$ cat config.mk
export PLATFORM = asap7
export DESIGN_NAME = patt_serializer
export DESIGN_NICKNAME = d
export VERILOG_FILES = /design/src/rtl/patt_serializer.sv
export SDC_FILE = /design/constraint.sdc
export NUM_CORES = 1
export LEC_CHECK = 0
export BUFFER_PORTS_ARGS = -buffer_cell BUFx3_ASAP7_75t_R
export CAP_MARGIN = 40
export CELL_PAD_IN_SITES_DETAIL_PLACEMENT = 0
export CELL_PAD_IN_SITES_GLOBAL_PLACEMENT = 1
export CORE_MARGIN = 1
export CORE_UTILIZATION = 43
export CORNER = TC
export DETAILED_ROUTE_END_ITERATION = 10
export PLACE_DENSITY = 0.9
export SKIP_LAST_GASP = 1
export SLEW_MARGIN = 20
export SYNTH_ARGS = -nofsm -noshare
export SYNTH_HDL_FRONTEND = slang
export SYNTH_SLANG_ARGS = --single-unit
$ cat constraint.sdc
# times in ps, capacitances in fF
create_clock -name CLK -period 270 [get_ports CLK]
set_input_delay 40.5 -clock CLK [delete_from_list [all_inputs] [get_ports CLK]]
set_output_delay 40.5 -clock CLK [all_outputs]
set_load 0.5 [all_outputs]
$ cat src/rtl/patt_serializer.sv
// ---------------------------------------------------------------------------
// patt_serializer
//
// Parallel-to-serial front end for the 1101 pattern detector. WIDTH-bit words
// are accepted over a valid/ready handshake and sent one bit per CLK on x.
// x_valid, sof and last qualify each bit for downstream logging. The detector
// has no valid input, so x rests at IDLE_BIT whenever no bit is being sent.
//
// Configuration macro:
//   SER_PARITY_EN  when defined, each frame ends with one even-parity bit
//                  (x = ^word) and lasts WIDTH+1 cycles; when undefined the
//                  parity state is not built and a frame lasts WIDTH cycles.
//
// Parameters:
//   WIDTH      word width in bits (>= 2)
//   MSB_FIRST  1: din[WIDTH-1] is sent first, 0: din[0] is sent first
//   IDLE_BIT   value on x while x_valid = 0
//
// Ports:
//   CLK        in   clock, rising edge
//   RST        in   asynchronous reset, active-high
//   din        in   parallel word, sampled only on accept
//   din_valid  in   producer has a word on din
//   din_ready  out  word can be accepted this cycle (state only, low in reset)
//   x          out  serial bit, registered
//   x_valid    out  x carries a data or parity bit this cycle
//   sof        out  current bit is the first bit of a word
//   last       out  current bit is the final bit of the frame
//   busy       out  state is not IDLE
// ---------------------------------------------------------------------------
module patt_serializer #(
    parameter int WIDTH     = 8,
    parameter bit MSB_FIRST = 1'b1,
    parameter bit IDLE_BIT  = 1'b0
) (
    input  logic             CLK,
    input  logic             RST,
    input  logic [WIDTH-1:0] din,
    input  logic             din_valid,
    output logic             din_ready,
    output logic             x,
    output logic             x_valid,
    output logic             sof,
    output logic             last,
    output logic             busy
);

    // Counter only has to reach WIDTH-1 and is reloaded on every accept.
    localparam int CNT_W = (WIDTH > 2) ? $clog2(WIDTH) : 1;

    typedef enum logic [1:0] {
        S_IDLE,
        S_SHIFT
`ifdef SER_PARITY_EN
        ,
        S_PARITY
`endif
    } state_t;

    state_t             state_q, state_d;
    logic [CNT_W-1:0]   cnt_q,   cnt_d;
    logic [WIDTH-1:0]   sreg_q,  sreg_d;
    logic               x_q,       x_d;
    logic               x_valid_q, x_valid_d;
    logic               sof_q,     sof_d;
    logic               last_q,    last_d;
`ifdef SER_PARITY_EN
    logic               par_q,     par_d;
`endif

    logic ready;
    logic accept;
    logic last_data;
    logic next_bit;

    // The bit on x is cnt_q; the data phase ends when cnt_q reaches WIDTH-1.
    assign last_data = (cnt_q == CNT_W'(WIDTH - 1));

    // sreg_q holds the bits still to be sent, aligned so the next one sits
    // at the outgoing end.
    assign next_bit  = MSB_FIRST ? sreg_q[WIDTH-1] : sreg_q[0];

    // Ready depends on state only; the frame's final cycle is also ready so a
    // waiting word follows without a bubble.
    always_comb begin
        ready = 1'b0;
        unique case (state_q)
            S_IDLE:   ready = 1'b1;
`ifdef SER_PARITY_EN
            S_SHIFT:  ready = 1'b0;
            S_PARITY: ready = 1'b1;
`else
            S_SHIFT:  ready = last_data;
`endif
            default:  ready = 1'b0;
        endcase
    end

    assign din_ready = ready && !RST;
    assign accept    = din_valid && din_ready;

    // Next-state and registered-output logic.
    always_comb begin
        // NOTE: every signal gets a default before the case so no path leaves
        // one unassigned, which would otherwise infer a latch.
        state_d   = state_q;
        cnt_d     = cnt_q;
        sreg_d    = sreg_q;
        x_d       = IDLE_BIT;
        x_valid_d = 1'b0;
        sof_d     = 1'b0;
        last_d    = 1'b0;
`ifdef SER_PARITY_EN
        par_d     = par_q;
`endif

        // Continue the current frame when one is in progress.
        case (state_q)
            S_SHIFT: begin
                if (!last_data) begin
                    cnt_d     = cnt_q + CNT_W'(1);
                    x_d       = next_bit;
                    x_valid_d = 1'b1;
                    sreg_d    = MSB_FIRST ? (sreg_q << 1) : (sreg_q >> 1);
`ifndef SER_PARITY_EN
                    last_d    = (cnt_q == CNT_W'(WIDTH - 2));
`endif
                end else begin
`ifdef SER_PARITY_EN
                    state_d   = S_PARITY;
                    x_d       = par_q;
                    x_valid_d = 1'b1;
                    last_d    = 1'b1;
`else
                    state_d   = S_IDLE;
`endif
                end
            end
`ifdef SER_PARITY_EN
            S_PARITY: state_d = S_IDLE;
`endif
            S_IDLE:   state_d = S_IDLE;
            default:  state_d = S_IDLE;
        endcase

        // An accept can only happen in IDLE or the frame's final cycle, so it
        // overrides whatever the frame logic above chose.
        if (accept) begin
            state_d   = S_SHIFT;
            cnt_d     = '0;
            x_d       = MSB_FIRST ? din[WIDTH-1] : din[0];
            x_valid_d = 1'b1;
            sof_d     = 1'b1;
            last_d    = 1'b0;
            sreg_d    = MSB_FIRST ? (din << 1) : (din >> 1);
`ifdef SER_PARITY_EN
            par_d     = ^din;
`endif
        end
    end

    // NOTE: sequential state uses non-blocking assignments so every register
    // samples the pre-edge values regardless of statement order.
    always_ff @(posedge CLK or posedge RST) begin
        if (RST) begin
            state_q   <= S_IDLE;
            cnt_q     <= '0;
            sreg_q    <= '0;
            x_q       <= IDLE_BIT;
            x_valid_q <= 1'b0;
            sof_q     <= 1'b0;
            last_q    <= 1'b0;
`ifdef SER_PARITY_EN
            par_q     <= 1'b0;
`endif
        end else begin
            state_q   <= state_d;
            cnt_q     <= cnt_d;
            sreg_q    <= sreg_d;
            x_q       <= x_d;
            x_valid_q <= x_valid_d;
            sof_q     <= sof_d;
            last_q    <= last_d;
`ifdef SER_PARITY_EN
            par_q     <= par_d;
`endif
        end
    end

    assign x       = x_q;
    assign x_valid = x_valid_q;
    assign sof     = sof_q;
    assign last    = last_q;
    assign busy    = (state_q != S_IDLE);

endmodule

# Yosys cells after proc, flatten, opt, wreduce, memory -nomap -nowiden
# Cells that the tools add are included.
[totals]
reg_bits = 17
input_bits = 11
[op_classes]
addsub = 1
eq_ne = 5
n_mux = 20
n_reduce_logical = 7
[op_table]
columns = ["op", "n"]
rows = [
  ["$mux W8", 3],
  ["$mux W1", 10],
  ["$mux W3", 3],
  ["$eq A3 B3 Y1 const B", 2],
  ["$mux W2", 3],
  ["$reduce_bool A2 Y1", 2],
  ["$add A3 B1 Y3 const B", 1],
  ["$ne A3 B3 Y1 const B", 1],
  ["$eq A2 B1 Y1 const B", 1],
  ["$logic_and A1 B1 Y1", 2],
  ["$logic_not A2 Y1", 1],
  ["$ne A2 B2 Y1 const B", 1],
  ["$pmux W1 S2", 1],
  ["$reduce_and A2 Y1", 1],
  ["$logic_not A1 Y1", 1],
]

# Logic depth before layout (Yosys ltp)
[depth]
word_depth = 6
ltp_mapped = 6

# Worst setup path before layout
# No wires, ideal clock.
[synth_path]
kind = "flip-flop to flip-flop"
start = "register cnt_q[0]"
end = "register sreg_q[2]"
setup_ps = 8.4
arrival_ps = 237.9
path_slack_ps = 23.7
stages_incl_launch_ff = 7
synth_period_minus_slack_ps = 246.3
path_cell_list = "DFFASRHQNx1 -> OR3x1 -> BUFx6f -> AOI211x1 -> BUFx6f -> AOI211x1 -> AO21x2"
[synth_via]
elab_chain_len = 6
[synth_lines]
columns = ["item", "line", "source"]
rows = [
  ["start, declared", "61", "logic [CNT_W-1:0] cnt_q, cnt_d;"],
  ["start signal, assigned", "178", "cnt_q <= cnt_d;"],
  ["$eq A3 B3 Y1 *", "77", "assign last_data = (cnt_q == CNT_W'(WIDTH - 1));"],
  ["$pmux W1 S2 *", "87", "unique case (state_q)"],
  ["$logic_and A1 B1 Y1 *", "99", "assign din_ready = ready && !RST;"],
  ["$logic_and A1 B1 Y1 *", "100", "assign accept = din_valid && din_ready;"],
  ["via accept", "72", "logic accept;"],
  ["$ne A2 B2 Y1 (no line) / $reduce_bool A2 Y1 (equally long branches)", "n/a", ""],
  ["$reduce_and A2 Y1 (no line)", "n/a", ""],
  ["end signal, assigned", "179", "sreg_q <= sreg_d;"],
  ["end, declared", "62", "logic [WIDTH-1:0] sreg_q, sreg_d;"],
]
# The timed path passes the listed nets; every way through them passes the cells marked *.
# A chain may end at the register's enable or synchronous reset.

# Final worst setup path
[layout_path]
start = "register cnt_q[0]"
end = "output din_ready"
[layout_via]
elab_chain_len = 3
[layout_lines]
columns = ["item", "line", "source"]
rows = [
  ["$eq A3 B3 Y1", "77", ""],
  ["$pmux W1 S2", "87", ""],
  ["$logic_and A1 B1 Y1", "99", ""],
  ["end, declared", "40", "output logic din_ready,"],
]
# Every way passes these cells.

==> results.cfg <==
[run_status]
outcome = complete, no violations

[power_and_ir_drop]
power_density_nw_per_um2 = 23100
ir_worst_vdd_uv = 8760
leakage_nw = 8.76

[setup_path]
crit_chain = OR3x1, NAND2x2, AND2x2, BUFx3
crit_fanout = 5
crit_arrival_ps = 220
cpPeakStageDelay_ps = 65
crit_path_end_kind = output pin
critPathTopFamily = simple AND/OR/NAND/NOR gates
cp_slowest_cell = DFFASRHQNx1
cp.required_ps = 230
path_class = reg2out
crit_path_start_kind = register
cp_num_buf_inv = 1

[synthesis]
synth.largest_area_cell = DFFASRHQNx1
async_reset_ff_share_pct = 100
avgSynthCellArea_um2 = 0.156
yosys.area.top_type_share_pct = 52.9
netlist_instances = 69
ys_seq_area_share_pct = 52.9
synthDistinctLibCells = 21
synthTopCellsByArea = DFFASRHQNx1, AOI211x1, AND3x1
synthTopCellsByCount = DFFASRHQNx1, INVx1, AND3x1
yosys_warnings = 1
synth_ff_type = DFFASRHQNx1
synth-seq-cells = 15
netlist_area_um2 = 10.7
synth_most_common_cell = DFFASRHQNx1

[routing]
avgViaCountPerCell = 5.05
wl_m2_um = 59
route.m3.wl_um = 78
wl_per_cell_um = 1.14
drc = 0
wl_m4_um = 16
dr.pass1.iters = 2
ant_nets = 0
drt_iter0_markers = 17
wl_um = 164
vias = 727

[timing]
maxSlewViolCount = 0
setup_viol_count_final = 0
max_slew_margin_pct = 70.7
rsz0062_at_grt = false
period_needed_ps = 260
finalCritPeriodShare_pct = 96.3
skew_ps = 2.77
worst_pin_slew_ps = 93.9
hold_violations = 0
finalSetupTns_ps = 0
fmax_ghz = 3.85

[clock_network]
cts_tree = built
cts_root_buf = BUFx2
clockBufferDepth = 2
path_clk_slew_ps = 26
clk_latency_ps = 42
clock-sinks = 15
cts_made_buffers = 3
cts_max_level = 1

[global_routing]
grt_pass1_wl_um = 302
grt_overflow = 0
grt_usage_pct = 4.76
grt_max_degree = 13
grt_pass1_vias = 723

[floorplan]
rows = 18
core_region_area_um2 = 24.1
die_h_um = 7.00
fp.dieW_um = 7.00
ios = 17
die_area_um2 = 49.0
start_util_pct = 44.5

[place]
dp_hpwl_um = 134
portBuffers = 16
dp_cells = 138
gp_congestion = 0.483

[finish]
fin_cells = 144
drive_gt1_share_pct = 32.4
nets = 120
syn2layout_area_growth_pct = 34.1
fillers = 138
diodes = 0

[hold_path]
hp-class = in2reg

[flow_run]
drv_cap = 0
==> stage by stage <==
step / setup WS, ps / total power, mW / instance area [um^2] / hold slack, ps / util (%)
floorplan: 23.7 / 0.259 / 11.4 / 47.1 / -
global placement: 37.6 / 0.292 / 13.9 / 56.5 / 57.7
detailed placement: 33.1 / 0.293 / 13.9 / 56.8 / 57.7
CTS: 0.189 / 0.332 / 14.3 / 6.35 / 59.2
global route: 0.0130 / 0.349 / 14.4 / 6.23 / 59.7
finish: 9.92 / 0.333 / 14.4 / 6.69 / 59.7
==> worst register-to-register path: cells and delay by family, from the launching register on <==
kind	cells	stage delay, ps
flops	1	75
compound gates	3	67
buf+inv	2	67
==> power breakdown <==
part           switching (mW)  internal [mW]
Clock                  0.0201         0.0151
Sequential             0.0173          0.110
Combinational          0.0807         0.0901
Total                   0.118          0.215
==> cell usage in the layout (no fill, tap or decap), types with 2 or more instances in the layout <==
cell,n
NAND2x1,4
BUFx3,24
AND3x1,7
TIEHIx1,15
OAI21x1,2
DFFASRHQNx1,15
OR3x1,2
AO21x1,5
INVx1,13
AOI211x1,6
BUFx2,4
==> kinds of logic after synthesis <==
logic type	count (synthesis)	share of synthesized area, %
DFF	15	52.9
AOI/OAI and AO/OA	19	22.7
and+or+nand+nor	17	14.5
other	1	0.407
buffers and inverters	17	9.50
==> worst paths after layout <==
kind / from / endpoint / slack, ps / cells past startpoint
min reg2reg: sreg_q[5] / sreg_q[6] / 57 / 1
max: cnt_q[0] / din_ready / 10 / 4
max in group asynchronous: RST / sof / 189 / 3
max reg2reg: state_q[0] / sreg_q[4] / 44 / 5
min in group asynchronous: RST / sreg_q[2] / 14 / 2
min: RST / sof / 7 / 2
==> registers in the layout (all words and copies together), names as in the netlist <==
register  flops
cnt_q         3
sreg_q        7
last          1
state_q       1
x_valid       1
x             1
sof           1
==> per-layer routing <==
layer / GRT usage, % / part of all wire [%] / vias up
M7: 0 / 0 / -
M6: 0 / 0 / 0
M5: 2.50 / 5.5 / 0
M4: 2.27 / 9.8 / 10
M3: 8.86 / 48 / 34
M2: 9.95 / 36 / 391
M1: - / - / 292
==> final cells by class <==
cell class	instances	area (um^2)	area share (%)
clock buffers	4	0.292	2.02
inverters	14	0.627	4.35
multi-input cells	36	3.99	27.7
flip-flops and latches	15	5.69	39.5
well taps	36	1.05	7.29
tie cells	15	0.656	4.55
repair buffers	24	2.10	14.6
==> what timing repair did <==
item	CTS	global route
resized for setup	0	1
hold buffers	0	0
endpoints found under the setup margin	1	1
setup buffers	1	1
No activity file was read; power rests on OpenSTA's default activity.
